File: src/rtl/if_stage.sv
// Instruction fetch stage: PC sequencing, imem handshake and IF/ID register.
// One-entry hold buffer absorbs a fetch that lands while decode is stalled.
module if_stage #(
  parameter logic [31:0] RESET_PC = 32'h0000_0000
) (
  input  logic        clk,
  input  logic        rst_n,
  output logic        imem_req,
  output logic [31:0] imem_addr,
  input  logic        imem_ack,
  input  logic [31:0] imem_rdata,
  input  logic        stall,
  input  logic        redirect,
  input  logic [31:0] redirect_pc,
  output logic        id_valid,
  output logic [31:0] id_instr,
  output logic [31:0] id_pcplus4
);

  typedef enum logic [1:0] {
    FETCH,
    HOLD,
    DROP
  } state_t;

  typedef struct packed {
    logic [31:0] instr;
    logic [31:0] pcplus4;
  } if_id_t;

  localparam logic [31:0] PC_INIT = {RESET_PC[31:2], 2'b00};

  state_t      state;
  state_t      state_nx;
  logic [31:0] pc;
  logic [31:0] pc_nx;
  logic [31:0] drop_addr;
  logic [31:0] drop_addr_nx;
  if_id_t      id_q;
  if_id_t      id_nx;
  if_id_t      hold_q;
  if_id_t      hold_nx;
  logic        valid_q;
  logic        valid_nx;

  logic [31:0] pc_inc;
  logic [31:0] tgt;
  logic        ack;

  assign pc_inc = pc + 32'd4;
  assign tgt    = {redirect_pc[31:2], 2'b00};
  assign ack    = imem_ack & imem_req;

  assign imem_req   = (state != HOLD);
  // DROP keeps presenting the abandoned address until its ack drains.
  assign imem_addr  = (state == DROP) ? drop_addr : pc;
  assign id_valid   = valid_q;
  assign id_instr   = id_q.instr;
  assign id_pcplus4 = id_q.pcplus4;

  always_comb begin
    state_nx     = state;
    pc_nx        = pc;
    drop_addr_nx = drop_addr;
    id_nx        = id_q;
    hold_nx      = hold_q;
    valid_nx     = valid_q;
    unique case (state)
      FETCH: begin
        if (redirect) begin
          pc_nx    = tgt;
          valid_nx = 1'b0;
          if (!ack) begin
            state_nx     = DROP;
            drop_addr_nx = pc;
          end
        end else if (ack) begin
          pc_nx = pc_inc;
          if (!valid_q || !stall) begin
            id_nx    = '{instr: imem_rdata, pcplus4: pc_inc};
            valid_nx = 1'b1;
          end else begin
            hold_nx  = '{instr: imem_rdata, pcplus4: pc_inc};
            state_nx = HOLD;
          end
        end else if (!stall) begin
          valid_nx = 1'b0;
        end
      end
      HOLD: begin
        if (redirect) begin
          pc_nx    = tgt;
          valid_nx = 1'b0;
          state_nx = FETCH;
        end else if (!stall) begin
          id_nx    = hold_q;
          valid_nx = 1'b1;
          state_nx = FETCH;
        end
      end
      DROP: begin
        valid_nx = 1'b0;
        if (redirect) begin
          pc_nx = tgt;
        end
        if (ack) begin
          state_nx = FETCH;
        end
      end
      default: begin
        state_nx = FETCH;
      end
    endcase
  end

  always_ff @(posedge clk or negedge rst_n) begin
    if (!rst_n) begin
      state     <= FETCH;
      pc        <= PC_INIT;
      drop_addr <= '0;
      id_q      <= '0;
      hold_q    <= '0;
      valid_q   <= 1'b0;
    end else begin
      state     <= state_nx;
      pc        <= pc_nx;
      drop_addr <= drop_addr_nx;
      id_q      <= id_nx;
      hold_q    <= hold_nx;
      valid_q   <= valid_nx;
    end
  end

endmodule

File: config.mk
export PLATFORM = asap7
export DESIGN_NAME = if_stage
export DESIGN_NICKNAME = d
export VERILOG_FILES = /design/src/rtl/if_stage.sv
export SDC_FILE = /design/constraint.sdc
export NUM_CORES = 1
export LEC_CHECK = 0
export ABC_AREA = 0
export BUFFER_PORTS_ARGS = -buffer_cell BUFx2_ASAP7_75t_R
export CAP_MARGIN = 20
export CORE_UTILIZATION = 47
export CORNER = BC
export DETAILED_ROUTE_END_ITERATION = 10
export PLACE_DENSITY = 0.72
export SYNTH_ARGS = -nofsm -noshare
export SYNTH_HDL_FRONTEND = slang
export SYNTH_SLANG_ARGS = --single-unit
export TNS_END_PERCENT = 1
File: constraint.sdc
# times in ps, capacitances in fF
create_clock -name clk -period 220 [get_ports clk]
set_input_delay 33 -clock clk [delete_from_list [all_inputs] [get_ports clk]]
set_output_delay 33 -clock clk [all_outputs]
set_load 1 [all_outputs]
File: asap7_excerpts/config.mk
# From asap7/config.mk (excerpt)
# The design's config.mk overrides what is set with ?=.
export DONT_USE_CELLS          = *x1p*_ASAP7* *xp*_ASAP7*
export DONT_USE_CELLS          += SDF* ICG*
export MIN_ROUTING_LAYER       ?= M2
export MIN_CLK_ROUTING_LAYER   ?= M4
export MAX_ROUTING_LAYER       ?= M7
File: asap7_excerpts/tech.lef
# From asap7/lef/asap7_tech_1x_201209.lef (excerpt)
LAYER M2
  TYPE ROUTING ;
  DIRECTION HORIZONTAL ;
  WIDTH 0.018 ;
  PITCH 0.045 0.036 ;
END M2
LAYER M3
  TYPE ROUTING ;
  DIRECTION VERTICAL ;
  PITCH 0.036 ;
  WIDTH 0.018 ;
END M3
LAYER M4
  TYPE ROUTING ;
  DIRECTION HORIZONTAL ;
  PITCH 0.048 ;
  WIDTH 0.024 ;
END M4
LAYER M5
  TYPE ROUTING ;
  DIRECTION VERTICAL ;
  PITCH 0.048 ;
  WIDTH 0.024 ;
END M5
LAYER M6
  TYPE ROUTING ;
  DIRECTION HORIZONTAL ;
  PITCH 0.064 ;
  WIDTH 0.032 ;
END M6
LAYER M7
  TYPE ROUTING ;
  DIRECTION VERTICAL ;
  PITCH 0.064 ;
  WIDTH 0.032 ;
  TYPE ROUTING ;
  DIRECTION VERTICAL ;
END M7
# From asap7/lef/asap7sc7p5t_28_R_1x_220121a.lef (excerpt)
SITE asap7sc7p5t
  CLASS CORE ;
  SIZE 0.054 BY 0.270 ;
END asap7sc7p5t
File: asap7_excerpts/setRC.tcl
# From asap7/setRC.tcl (excerpt)
# kohm/um and fF/um, for estimates until the routed wires are extracted.
set_layer_rc -layer M2 -resistance 4.62311E-02 -capacitance 1.84542E-01
set_layer_rc -layer M3 -resistance 3.63251E-02 -capacitance 1.53955E-01
set_layer_rc -layer M4 -resistance 2.03083E-02 -capacitance 1.89434E-01
set_layer_rc -layer M5 -resistance 1.93005E-02 -capacitance 1.71593E-01
set_layer_rc -layer M6 -resistance 1.18619E-02 -capacitance 1.76146E-01
set_layer_rc -layer M7 -resistance 1.25311E-02 -capacitance 1.47030E-01
set_wire_rc -signal -resistance 3.23151E-02 -capacitance 1.73323E-01
set_wire_rc -clock -resistance 5.13971E-02 -capacitance 1.44549E-01
File: asap7_excerpts/cells.lib
/* An excerpt, not the whole library; the values are those that the flow read. Cells: for some kinds
   of gate, the type with the most total area after synthesis of the first run. It also covers part
   of the worst setup path after synthesis of the first run. Delay tables are given for some arcs of
   that path. Units and nominal conditions, the same in each file, are given once. Everything else
   is left out. */
/* asap7/lib/NLDM/asap7sc7p5t_AO_RVT_FF_nldm_211120.lib.gz */
library (asap7sc7p5t_AO_RVT_FF_nldm_211120) {
  delay_model : table_lookup;
  capacitive_load_unit (1,ff);
  leakage_power_unit : "1pW";
  time_unit : "1ps";
  voltage_unit : "1V";
  nom_temperature : 0;
  nom_voltage : 0.77;
  operating_conditions (PVT_0P77V_0C) {
    process : 1;
    temperature : 0;
    voltage : 0.77;
  }
  lu_table_template (delay_template_7x7_x1) {
    variable_1 : input_net_transition;
    variable_2 : total_output_net_capacitance;
  }
  cell (AO21x1_ASAP7_75t_R) {
    area : 0.08748;
    pin (Y) {
      direction : output;
      function : "(A1 * A2) + (B)";
      timing () {
        related_pin : "A2";
        timing_sense : positive_unate;
        timing_type : combinational;
        cell_rise (delay_template_7x7_x1) {
          index_1 ("5, 10, 20, 40, 80, 160, 320");
          index_2 ("0.72, 1.44, 2.88, 5.76, 11.52, 23.04, 46.08");
          values ( \
            "12.3905, 14.6609, 18.7278, 26.4243, 41.5564, 71.7318, 132", \
            "13.773, 16.0403, 20.1113, 27.8128, 42.9539, 73.1253, 133.401", \
            "15.9433, 18.2661, 22.3658, 30.0145, 45.1426, 75.31, 135.583", \
            "18.6427, 20.9522, 25.113, 32.9493, 48.1292, 78.3025, 138.572", \
            "22.2918, 24.644, 28.7704, 36.5386, 51.8416, 82.3442, 142.557", \
            "26.7957, 29.3292, 33.5759, 41.3537, 56.4963, 86.8103, 147.537", \
            "31.6977, 34.6586, 39.2014, 47.1008, 62.3716, 92.7601, 153.257" \
          );
        }
      }
    }
    pin (A1) {
      direction : input;
      capacitance : 0.620008;
    }
    pin (A2) {
      direction : input;
      capacitance : 0.634173;
    }
    pin (B) {
      direction : input;
      capacitance : 0.634463;
    }
  }
  cell (AOI21x1_ASAP7_75t_R) {
    area : 0.11664;
    leakage_power () {
      value : 80.7926;
    }
    pin (Y) {
      direction : output;
      function : "(!A1 * !B) + (!A2 * !B)";
    }
    pin (A1) {
      direction : input;
      capacitance : 1.23979;
    }
    pin (A2) {
      direction : input;
      capacitance : 1.08977;
    }
    pin (B) {
      direction : input;
      capacitance : 1.24162;
    }
  }
}
/* asap7/lib/NLDM/asap7sc7p5t_INVBUF_RVT_FF_nldm_220122.lib.gz */
library (asap7sc7p5t_INVBUF_RVT_FF_nldm_211120) {
  lu_table_template (delay_template_7x7_x1) {
    variable_1 : input_net_transition;
    variable_2 : total_output_net_capacitance;
  }
  cell (BUFx6f_ASAP7_75t_R) {
    area : 0.1458;
    pin (Y) {
      direction : output;
      function : "A";
      timing () {
        related_pin : "A";
        timing_sense : positive_unate;
        timing_type : combinational;
        cell_fall (delay_template_7x7_x1) {
          index_1 ("5, 10, 20, 40, 80, 160, 320");
          index_2 ("2.88, 5.76, 11.52, 23.04, 46.08, 92.16, 184.32");
          values ( \
            "11.6621, 13.293, 16.0337, 20.8956, 30.1405, 48.369, 84.7359", \
            "13.3651, 14.9841, 17.745, 22.5971, 31.841, 50.0699, 86.4332", \
            "16.4406, 18.0847, 20.795, 25.6444, 34.9128, 53.1437, 89.5148", \
            "20.8547, 22.59, 25.426, 30.38, 39.6808, 57.9089, 94.2168", \
            "27.0463, 28.9333, 31.9833, 37.1106, 46.4456, 64.7215, 101.006", \
            "35.7222, 37.8226, 41.1084, 46.4533, 55.8543, 74.0139, 110.301", \
            "48.2373, 50.5824, 54.2681, 60.1279, 69.7688, 87.9994, 124.265" \
          );
        }
      }
    }
    pin (A) {
      direction : input;
      capacitance : 1.33316;
    }
  }
}
/* asap7/lib/NLDM/asap7sc7p5t_SIMPLE_RVT_FF_nldm_211120.lib.gz */
library (asap7sc7p5t_SIMPLE_RVT_FF_nldm_250407) {
  cell (NAND2x1_ASAP7_75t_R) {
    area : 0.08748;
    cell_leakage_power : 73.0228;
    leakage_power () {
      value : 73.0228;
    }
    pin (Y) {
      direction : output;
      function : "(!A) + (!B)";
    }
    pin (A) {
      direction : input;
      capacitance : 1.07898;
    }
    pin (B) {
      direction : input;
      capacitance : 1.08055;
    }
  }
}
/* asap7/lib/NLDM/asap7sc7p5t_SEQ_RVT_FF_nldm_220123.lib */
library (asap7sc7p5t_SEQ_RVT_FF_nldm_220123) {
  cell (DFFASRHQNx1_ASAP7_75t_R) {
    area : 0.37908;
    leakage_power () {
      value : 190.671;
    }
    pin (QN) {
      direction : output;
      function : "IQN";
    }
    pin (CLK) {
      direction : input;
      capacitance : 0.503152;
    }
    pin (D) {
      direction : input;
      capacitance : 0.623429;
    }
    pin (RESETN) {
      direction : input;
      capacitance : 0.802909;
    }
    pin (SETN) {
      direction : input;
      capacitance : 1.16446;
    }
    ff (IQN,IQNN) {
      clear : "!SETN";
      clocked_on : "CLK";
      next_state : "!D";
      preset : "!RESETN";
    }
  }
}
### Word-level counts from Yosys, hierarchy flattened

Cells that the tools add are included.

| operators by class | value |
|---|---|
| reduce and logical (&&, ||, !) cells | 14 |
| bitwise logic cells | 4 |
| multiplexer cells | 26 |
| equal/unequal tests | 16 |
| add/sub/neg operators | 1 |

Operators with widths:

| kind | number |
|---|---|
| $mux 64 | 5 |
| $mux 32 | 4 |
| $pmux 64 s2 | 1 |
| $pmux 32 s2 | 1 |
| $add 32x3->32 const B | 1 |
| $mux 2 | 7 |
| $ne 2x2->1 const B | 6 |
| $ne 3x3->1 const B | 4 |
| $ne 4x4->1 const B | 2 |
| $reduce_and 4->1 | 2 |
| $mux 1 | 6 |
| $pmux 2 s3 | 1 |
| $reduce_and 3->1 | 2 |
| $reduce_and 6->1 | 1 |
| $reduce_and 5->1 | 1 |
| $ne 2x1->1 const B | 2 |
| $reduce_bool 2->1 | 2 |
| $not 1->1 | 3 |
| $pmux 1 s3 | 1 |
| $reduce_bool 3->1 | 1 |
| $eq 2x1->1 const B | 1 |
| $eq 2x2->1 const B | 1 |
| $logic_not 1->1 | 2 |
| $logic_not 2->1 | 1 |
| other kinds (3) | 3 |

| word-level totals | value |
|---|---|
| input port bits | 69 |
| output and inout bits | 98 |
| flip-flop bits (word level) | 195 |

### Depth between registers and ports, before layout

Gate-level depths: netlist of the first run.

| logic depth | value |
|---|---|
| depth after elaboration | 6 |
| depth in mapped cells | 9 |

### Worst setup path before layout of the first run

No wires, ideal clock.

| timing | value |
|---|---|
| kind | reg-to-reg |
| start point | register pc[4] |
| end point | register hold_q[20] in the netlist's numbering |
| data required time | 205.2 ps |
| arrival time | 225.1 ps |
| library setup time | 14.8 ps |
| buffers on the path | 2 |
| setup slack | -19.8 ps |
| cell stages (with the launch flop) | 8 |
| path through | DFFASRHQNx1 BUFx6f OR4x2 OR4x1 BUFx6f OR4x2 XOR2x2 AO21x1 |

| on the way | value |
|---|---|
| cells in the longest elaborated chain, start to end | 1 |

Ends and longest elaborated chain:

| element | RTL line | source |
|---|---|---|
| from (decl) | 35 | `logic [31:0] pc;` |
| from (signal assigned) | 126 | `pc <= pc_nx;` |
| $add 32x3->32 | 50 | `assign pc_inc = pc + 32'd4;` |
| to (signal assigned) | 129 | `hold_q <= hold_nx;` |
| to (decl) | 41 | `if_id_t hold_q;` |

Every way passes these cells.
A chain may end at the register's enable or synchronous reset.

### Worst setup path after layout of the first run

| timing | value |
|---|---|
| start point | register state[1] |
| end point | output port imem_addr[7] |

| on the way | value |
|---|---|
| cells in the longest elaborated chain, start to end | 2 |

Ends and longest elaborated chain:

| element | RTL line | source |
|---|---|---|
| from (decl) | 33 | `state_t state;` |
| from (signal assigned) | 125 | `state <= state_nx;` |
| $eq 2x2->1 | 56 | `assign imem_addr = (state == DROP) ? drop_addr : pc;` |
| $mux 32 | 56 |  |
| to (decl) | 9 | `output logic [31:0] imem_addr,` |

Every way passes these cells.

### Use of the excerpt's cells after synthesis of the first run

Instances and area:

| cell type | number | total area (µm²) |
|---|---|---|
| DFFASRHQNx1 | 187 | 70.888 |
| AOI21x1 | 73 | 8.515 |
| AO21x1 | 97 | 8.486 |
| NAND2x1 | 87 | 7.611 |
| BUFx6f | 4 | 0.583 |
| types not in the excerpt (30) | 581 | 52.780 |
| all cells | 1029 | 148.862 |

### Worst setup path after synthesis of the first run, arc by arc

No wires, ideal clock.

| launch | value |
|---|---|
| kind | reg-to-reg |
| clock arrival at the launching flip-flop | 0.0 ps |

Arc by arc:

| cell type | timing arc | edges | input slew (ps) | load (fF) | cell delay (ps) |
|---|---|---|---|---|---|
| DFFASRHQNx1 | CLK -> QN | rise -> fall | 0.0 | 1.33 | 38.3 |
| BUFx6f | A -> Y | fall -> fall | 18.3 | 6.04 | 17.7 |
| OR4x2 | C -> Y | fall -> fall | 8.8 | 4.92 | 38.8 |
| OR4x1 | A -> Y | fall -> fall | 21.2 | 3.08 | 33.9 |
| BUFx6f | A -> Y | fall -> fall | 21.7 | 7.05 | 19.1 |
| OR4x2 | C -> Y | fall -> fall | 9.8 | 4.33 | 37.9 |
| XOR2x2 | B -> Y | fall -> rise | 19.9 | 0.63 | 26.8 |
| AO21x1 | A2 -> Y | rise -> rise | 6.7 | 0.62 | 12.6 |

| end of the path | value |
|---|---|
| arrival time | 225.1 ps |
| data required time | 205.2 ps |
| setup slack | -19.8 ps |

==> qor.txt, run 1 <==
Status - finished, violations left
Failing checks - negative setup slack
Die area - 391.9 um^2
Minimum clock period - 241.1 ps
Sequential fraction of the synthesis area - 47.62%
Fmax - 4148 MHz
Final Skew - 5.896 ps
Reg2reg setup slack - -13 ps
Die width - 19.80 um
MaxCap Viol Count - 0
Synth Area per Inst - 0.1447 um^2
RSZ-0062 raised after global routing - yes
Clk root buf - BUFx4
Via count - 11525
Maximum root-to-sink buffer count - 2
Worst stage delay on the critical path - 50 ps
Worst IR drop on VDD - 6797 uV
Routability cong. - 0.5483
Utilization after layout - 61.66%
Total routing usage reported by global routing - 10.91%
Combinational share of power - 36.1%
Detail Placement HPWL - 2460 um
P_sw - 0.001609 W
DRT Pass-1 Iters - 4
PortBufs - 160
DR WL/cell - 2.104 um
Lkg Pwr - 106.1 nW
Worst EP arrival - 208 ps
Reg power frac - 43.2%
CTS tree - built
Routed wl M4 - 394 um
IO Count - 167
Proportion of layout cells with a drive suffix above 1 - 39.20%
Vias per cell - 6.951
Worst hold path class - in2reg
Worst setup margin - -21.06 ps
Starting Density - 47.74%
WP buf/inv - 3
Worst Max-Slew Pin Slew - 89.94 ps
Antenna Nets Post-Route - 0
Clock slew at reported path FFs - 16 ps
Final Setup Violations - 107
Residual DRC - 0
Final Hold Vio Count - 0
Wire length on M2 - 1307 um
Commonest non-fill, non-tap cells in the layout - 253 x BUFx2, 187 x DFFASRHQNx1, 187 x TIEHIx1
CP Class - reg2out
Slew margin rel. - 71.89%
Asr flop ratio synth - 100.0%
Crit path cell chain - INVx2 > AND2x4 > BUFx12f > NAND2x1 > OA21x2 > BUFx2
Core area - 311.8 um^2
Sink Count - 187
Critical Path End Type - output pin
Final Cycle Share - 109.6%
Nets@finish - 1586
Req. time, crit path - 187 ps
Yosys top cell area share - 47.62%
Vias in the first global route - 10643
CP delay by family, top - flip-flops
CP max FO - 10
Area leader, netlist - DFFASRHQNx1
Ant diodes - 0
First-pass GRT wire length - 5503 um
Synth warn - 1
Clk pwr share - 20.7%
WL M3 - 1707 um
Post-synth cell types - 35
H-tree depth - 4
#FFs+latches synth - 187
Most used flip-flop cell after synthesis - DFFASRHQNx1
GR Overflow Total - 0
Pre-CTS setup slack - -10.66 ps
Inserted Clock Buffers - 17
Syn Std Cell Area - 148.9 um^2
Slowest cell on the critical path - DFFASRHQNx1
P_int - 0.003337 W
Layout area overhead - 29.14%
Fillers - 1669
Mapped Cells - 1029
Largest net degree at the start of global routing - 46
Net Sw Frac - 32.53%
Routed WL - 3488 um
Synth area leaders - DFFASRHQNx1 48%, AOI21x1 5.7%, AO21x1 5.7%
Worst-Skew Late Latency - 65 ps
Max Slew Vio Count - 0
Startpoint Class - flip-flop
Power per Cell Area - 25730 mW/mm^2
Leading cell type in the layout, fill and taps excluded - BUFx2
Die Y - 19.80 um
Initial DRC count - 207
Core Rows - 65
cells by family after synthesis:
| group | Yosys count | share of synthesized area (%) |
|---|---|---|
| xor gates and xnor gates | 14 | 1.508 |
| other | 2 | 0.05877 |
| AOI/OAI and AO/OA | 333 | 24.75 |
| DFF | 187 | 47.62 |
| buffers and inverters | 194 | 7.796 |
| and+or+nand+nor | 299 | 18.27 |
worst reg2reg max path, stage by stage (launching register included):
cell,delay [ps]
DFFASRHQNx1,47
BUFx3,22
OR5x1,45
BUFx3,24
OR3x1,24
XNOR2x2,25
AO21x1,14
OA21x2,16
timing repair:
action / CTS / global route
resized for setup: 40 / 21
endpoints found under the setup margin: 64 / 156
pin swaps: 18 / 14
setup buffers: 5 / 3
cloned: 2 / 1
endpoints found under the hold margin: 112 / 1
hold buffers: 100 / 1
final cells by class:
| class | count | area (um^2) | area share, % |
|---|---|---|---|
| clock buffers | 21 | 4.082 | 2.124 |
| clock inverters | 9 | 0.7582 | 0.3944 |
| inverters | 100 | 4.447 | 2.313 |
| multi-input cells | 646 | 66.86 | 34.78 |
| flip-flops and latches | 187 | 70.89 | 36.88 |
| well taps | 130 | 3.791 | 1.972 |
| tie cells | 191 | 8.354 | 4.346 |
| repair buffers | 374 | 33.05 | 17.19 |
power groups by stage:
stage | clock (W) | sequential [W] | combinational [W]
2_1_floorplan | 0 | 0.00214 | 0.00123
3_3_place_gp | 0 | 0.00216 | 0.00168
3_5_place_dp | 0 | 0.00217 | 0.00170
4_1_cts | 0.00103 | 0.00214 | 0.00177
5_1_grt | 0.00107 | 0.00216 | 0.00187
6_report | 0.00103 | 0.00214 | 0.00178
layer usage:
metal	vias to the layer above	part of all wire, %	track usage (%)
M1	4272	-	-
M2	6363	37	26.63
M3	798	49	21.99
M4	89	11	2.702
M5	3	2.2	2.067
M6	0	0.029	0
M7	-	0	0
final timing paths:
path | start | end | cells past startpoint
max | state[1] | imem_addr[7] | 6
min | redirect | id_valid | 4
max reg2reg | pc[6] | pc[9] | 7
min reg2reg | id_pcplus4[15] | id_pcplus4[15] | 1
max in group asynchronous | rst_n | hold_q[50] | 3
min in group asynchronous | rst_n | id_instr[20] | 3
Yosys cell counts, types with 6 or more instances:
master         n
AOI22x1       18
NOR2x1        48
XNOR2x2        6
OA211x2       43
AND2x2        43
OR3x1         26
AO221x1        7
AO21x1        97
OA22x2         6
OR4x1         18
BUFx2         84
INVx1        100
AND3x1        38
DFFASRHQNx1  187
OA21x2        56
XOR2x2         8
AND4x1        12
OAI22x1        7
AOI21x1       73
OAI21x1       16
OR2x2         14
NAND2x1       87
BUFx3          6
state kept, by name, summed over array words and instances, names as in the netlist:
register	flops
id_instr	32
hold_q	62
state	2
drop_addr	30
pc	30
id_valid	1
id_pcplus4	30
metrics by stage:
step | hold WS (ps) | total power, W | area [um^2] | setup TNS, ps | cells
6_report | 2.242 | 0.004946 | 192.2 | -807.7 | 1658
3_3_place_gp | 38.10 | 0.003842 | 176.5 | -43.34 | 1516
3_5_place_dp | 38.77 | 0.003866 | 176.5 | -45.73 | 1516
4_1_cts | 1.152 | 0.004943 | 191.0 | -845.6 | 1653
2_1_floorplan | 16.10 | 0.003371 | 157.1 | -259.8 | 1218
5_1_grt | 0.06749 | 0.005103 | 192.2 | -1657 | 1658
No activity file was read; power rests on OpenSTA's default activity.
==> run 2: changes to the inputs <==
- ABC_AREA: 0 -> 1
- PLACE_DENSITY: 0.72 -> 0.71
==> qor.txt, run 2 <==
Slowest cell on the critical path - DFFASRHQNx1
Final Setup Violations - 39
Asr flop ratio synth - 100.0%
Commonest non-fill, non-tap cells in the layout - 267 x BUFx2, 220 x NOR2x1, 208 x AO21x1
Slew margin rel. - 51.51%
Total power - 0.004795 W
Initial DRC count - 223
Antenna Nets Post-Route - 0
Synth warn - 1
CP Class - reg2out
Vias in the first global route - 10341
H-tree depth - 4
Startpoint Class - flip-flop
Worst hold path class - in2reg
Area leader, netlist - DFFASRHQNx1
Detail Placement HPWL - 2380 um
Core area - 321.4 um^2
Sequential fraction of the synthesis area - 46.08%
R2R depth - 8
Syn Std Cell Area - 153.8 um^2
Ant diodes - 0
Starting Density - 47.86%
Via count - 11295
Failing checks - negative setup slack
Utilization after layout - 61.16%
Clk root buf - BUFx4
IO Count - 167
GR Overflow Total - 0
CP max FO - 8
Busiest grt layer - M2
First-pass GRT wire length - 5246 um
Routability cong. - 0.5918
Synth Area per Inst - 0.1380 um^2
Fmax - 4067 MHz
FF-to-FF End - pc[20]
M2 GRT Util - 25.06%
Die width - 20.09 um
Crit path cell chain - BUFx3 > NOR2x2 > INVx5 > BUFx12f > NOR2x2 > AO21x1 > BUFx3
Worst flop-to-flop path startpoint - state[0]
MaxCap Viol Count - 0
Hold Crit Start - imem_rdata[26]
Layout area overhead - 27.79%
Final Hold Vio Count - 0
PortBufs - 160
Clock slew at reported path FFs - 19 ps
Residual DRC - 0
Largest net degree at the start of global routing - 48
Critical Path End Type - output pin
Top cells by count, synth - 223 x NOR2x1, 208 x AO21x1, 187 x DFFASRHQNx1, 115 x INVx1, 96 x NAND2x1
M4 Track Usage GR - 2.771%
Yosys top cell area share - 46.08%
Die Y - 20.09 um
Largest register FFs - 62
#FFs+latches synth - 187
M3 Use GR - 18.84%
Minimum clock period - 245.9 ps
RSZ-0062 raised after global routing - yes
DRT Pass-1 Iters - 6
Most used flip-flop cell after synthesis - DFFASRHQNx1
Worst Hold Path Cells - 4
Core Rows - 66
Power per Cell Area - 24390 mW/mm^2
Worst EP arrival - 213 ps
Leading cell type in the layout, fill and taps excluded - BUFx2
Final Cycle Share - 111.8%
Max Slew Vio Count - 0
Worst Max-Slew Pin Slew - 155.2 ps
DR WL/cell - 1.850 um
Worst stage delay on the critical path - 44 ps
Vias per cell - 6.451
Sink Count - 187
CTS tree - built
Total routing usage reported by global routing - 9.930%
Worst-Skew Late Latency - 67 ps
Status - finished, violations left
Hold_ws - 1.771 ps
Synth area leaders - DFFASRHQNx1 46%, NOR2x1 13%, AO21x1 12%
Die area - 403.6 um^2
Lkg Pwr - 95.04 nW
Worst IR drop on VDD - 7824 uV
Cell with the most instances after synthesis - NOR2x1
Reg2reg setup slack - -5 ps
Biggest register - hold_q
Inserted Clock Buffers - 17
Maximum root-to-sink buffer count - 2
Post-synth cell types - 33
Routed WL - 3240 um
WHS Endpoint - id_instr[26]
Req. time, crit path - 187 ps
Nets@finish - 1676
Final Skew - 5.557 ps
Proportion of layout cells with a drive suffix above 1 - 28.78%
Worst setup margin - -25.88 ps
Mapped Cells - 1115
==> run 2: cell types whose count changed after synthesis, sizes merged, moves of 17 or more <==
| cell | delta |
|---|---|
| OR4 | -17 |
| AND3 | -35 |
| BUF | -26 |
| OA211 | -43 |
| AOI21 | -37 |
| INV | +19 |
| OAI21 | +40 |
| AND2 | -25 |
| AO21 | +111 |
| OA21 | -34 |
| NOR2 | +179 |
| OR3 | -25 |
==> run 2: cell families after synthesis <==
logic type,count (synthesis),share of synthesized area [%]
AOI/OAI and AO/OA,349,22.75
buffers and inverters,187,6.985
other,2,0.05687
xor gates and xnor gates,17,1.772
and+or+nand+nor,373,22.36
DFF,187,46.08
==> run 2: power breakdown <==
part	leakage, nW	switching (W)	total [W]	internal, W
Sequential	22.0	0.000325	0.00204	0.00172
Clock	4.41	0.000544	0.00103	0.000483
Combinational	68.6	0.000842	0.00172	0.000883
==> run 2: how the worst max path moves through the flow <==
stage	startpoint	end	slack, ps	cells after the start
3_5_place_dp	pc[2]	id_pcplus4[16]	11	7
4_1_cts	state[1]	imem_addr[16]	-27	7
3_3_place_gp	state[0]	pc[15]	14	8
6_report	state[1]	imem_addr[18]	-26	7
5_1_grt	state[1]	imem_addr[27]	-34	7
2_1_floorplan	state[0]	imem_addr[10]	11	6
==> run 2: what timing repair did <==
| action | 4_1_cts | 5_1_grt |
|---|---|---|
| resized for setup | 28 | 15 |
| endpoints found under the hold margin | 142 | 1 |
| pin swaps | 0 | 1 |
| setup buffers | 4 | 1 |
| setup endpoints to repair | 31 | 112 |
| gates cloned | 4 | 0 |
| hold buffers | 117 | 1 |
==> run 2: worst max-delay path, delay by kind of cell (launching register included) <==
kind,cells,cell delay (ps)
compound gates,1,18
flops,1,44
simple gates,2,18
buf+inv,4,61
==> run 2: per-stage QoR <==
| stage | instance area [um^2] | setup WS [ps] | setup TNS (ps) | instances |
|---|---|---|---|---|
| floorplan | 162.1 | 10.82 | 0 | 1304 |
| global placement | 179.9 | 13.69 | 0 | 1594 |
| detailed placement | 179.9 | 11.23 | 0 | 1594 |
| CTS | 195.7 | -26.76 | -784.4 | 1749 |
| global route | 196.6 | -33.86 | -1083 | 1751 |
| finish | 196.6 | -25.88 | -737.6 | 1751 |
==> run 2: area by class of cell <==
type	count	area (um^2)
Tap cell	132	3.849
Tie cell	191	8.354
Fill cell	1706	124.8
Sequential cell	187	70.89
Multi-Input combinational cell	739	72.42
Inverter	119	5.497
Timing Repair Buffer	352	29.66
Clock inverter	14	2.552
Clock buffer	17	3.368
==> run 2: routing by layer <==
| layer | vias to the layer above | wire length, um | part of all wire (%) |
|---|---|---|---|
| M1 | 4368 | - | - |
| M7 | - | 0 | 0 |
| M3 | 675 | 1521 | 47 |
| M4 | 93 | 337 | 10 |
| M5 | 0 | 85 | 2.6 |
| M2 | 6159 | 1297 | 40 |
| M6 | 0 | 0 | 0 |
==> run 3: changes to the inputs <==
- PLACE_DENSITY: 0.71 -> default
- PLACE_DENSITY_LB_ADDON: default -> 0.2
==> qor.txt, run 3 (synthesis gave the netlist of run 2 again) <==
Crit path cell chain - BUFx3 > NOR2x2 > INVx4 > BUFx6f > BUFx10 > AO21x1 > BUFx2
Worst stage delay on the critical path - 44 ps
Largest net degree at the start of global routing - 48
Maximum root-to-sink buffer count - 2
Final Setup Violations - 33
Setup crit start - state[1]
Worst-Skew Late Latency - 66 ps
Worst setup path end - imem_addr[15]
Wire length on M2 - 1340 um
Vias in the first global route - 10447
Worst flop-to-flop path startpoint - state[1]
DRT Pass-1 Iters - 4
Core Rows - 66
Final Hold Vio Count - 0
MaxCap Viol Count - 0
Die width - 20.09 um
Commonest non-fill, non-tap cells in the layout - 275 x BUFx2, 219 x NOR2x1, 208 x AO21x1
GR Overflow Total - 0
Biggest register - hold_q
Starting Density - 47.86%
CP Class - reg2out
Max Slew Vio Count - 0
CTS tree - built
Lkg Pwr - 94.29 nW
Top sig layer - M5
Status - finished, violations left
Worst IR drop on VDD - 7367 uV
Proportion of layout cells with a drive suffix above 1 - 28.44%
Non-filler cells, final - 1746
Nets@finish - 1670
Failing checks - negative setup slack
Worst hold path class - in2reg
Leading cell type in the layout, fill and taps excluded - BUFx2
Critical Path End Type - output pin
Largest register FFs - 62
Die area - 403.6 um^2
Worst Max-Slew Pin Slew - 150.1 ps
Slowest cell on the critical path - DFFASRHQNx1
Clock slew at reported path FFs - 15 ps
Minimum clock period - 251.9 ps
RSZ-0062 raised after global routing - yes
Startpoint Class - flip-flop
DR WL/cell - 1.910 um
Final Cycle Share - 114.5%
CP max FO - 8
Dpl cells - 1584
First-pass GRT wire length - 5290 um
Inserted Clock Buffers - 17
Total routing usage reported by global routing - 10.08%
Worst EP arrival - 219 ps
Detail Placement HPWL - 2392 um
Routed wl M4 - 305 um
Routability cong. - 0.5869
Worst setup margin - -31.89 ps
Via count - 11365
Clk root buf - BUFx4
Sink Count - 187
Utilization after layout - 60.92%
Reg2reg setup slack - -3 ps
Layout area overhead - 27.29%
Final setup TNS - -887.0 ps
Routed WL - 3334 um
Vias per cell - 6.509
PortBufs - 160
Ant diodes - 0
Residual DRC - 0
Power per Cell Area - 24740 mW/mm^2
Initial DRC count - 260
Slew margin rel. - 53.09%
Fmax - 3970 MHz
H-tree depth - 4
IO Count - 167
Core area - 321.4 um^2
Antenna Nets Post-Route - 0
Req. time, crit path - 187 ps
WL M3 - 1608 um
R2R depth - 10
Final Skew - 6.143 ps
Die Y - 20.09 um
FF-to-FF End - pc[21]
run 3: repair_timing:
| action | CTS | global route |
|---|---|---|
| gates resized for setup | 11 | 21 |
| pin swaps | 1 | 3 |
| endpoints found under the hold margin | 117 | 1 |
| hold buffers | 121 | 1 |
| setup endpoints to repair | 31 | 66 |
| setup buffers | 4 | 2 |
| gates cloned | 1 | 2 |
run 3: worst max-delay path: cells and delay by family (launching register included):
family | cells | cell delay, ps
DFF | 1 | 44
and+or+nand+nor | 1 | 11
AOI/OAI and AO/OA | 1 | 15
buffers and inverters | 5 | 79
run 3: power breakdown:
| group | internal [W] | total (W) | switching (W) | leakage, nW |
|---|---|---|---|---|
| logic | 0.000888 | 0.00173 | 0.000841 | 67.6 |
| clock network | 0.000538 | 0.00107 | 0.000530 | 4.67 |
| registers | 0.00172 | 0.00205 | 0.000328 | 22.0 |
| total | 0.00314 | 0.00484 | 0.00170 | 94.3 |
run 3: final cells by class:
| class | count | area, um^2 |
|---|---|---|
| inverters | 119 | 5.438 |
| repair buffers | 346 | 29.12 |
| clock inverters | 11 | 1.837 |
| fillers | 1728 | 125.6 |
| multi-input cells | 739 | 72.36 |
| tie cells | 191 | 8.354 |
| clock buffers | 21 | 3.966 |
| well taps | 132 | 3.849 |
| flip-flops and latches | 187 | 70.89 |
run 3: per-layer routing:
metal | up-vias | track usage [%]
M1 | 4357 | -
M2 | 6281 | 25.53
M3 | 638 | 19.60
M4 | 89 | 2.311
M5 | 0 | 2.100
M6 | 0 | 0
M7 | - | 0
run 3: worst min-delay path by stage:
stage / startpoint / to / slack [ps] / depth (start not counted)
6_report: redirect_pc[17] / pc[17] / 4 / 5
3_3_place_gp: hold_q[31] / hold_q[31] / 38 / 1
4_1_cts: redirect_pc[17] / pc[17] / 0.2 / 5
2_1_floorplan: rst_n / drop_addr[10] / 16 / 0
5_1_grt: redirect_pc[17] / pc[17] / 0.7 / 5
3_5_place_dp: hold_q[31] / hold_q[31] / 38 / 1
run 3: metrics by stage:
stage / hold slack, ps / total power (W) / worst slack, ps / cell area [um^2]
2_1_floorplan: 16.10 / 0.003270 / 10.82 / 162.1
3_3_place_gp: 37.86 / 0.003685 / 11.01 / 178.6
3_5_place_dp: 38.15 / 0.003704 / 9.867 / 178.6
4_1_cts: 0.1959 / 0.004837 / -29.29 / 194.3
5_1_grt: 0.6683 / 0.005005 / -40.81 / 195.8
6_report: 3.528 / 0.004844 / -31.89 / 195.8
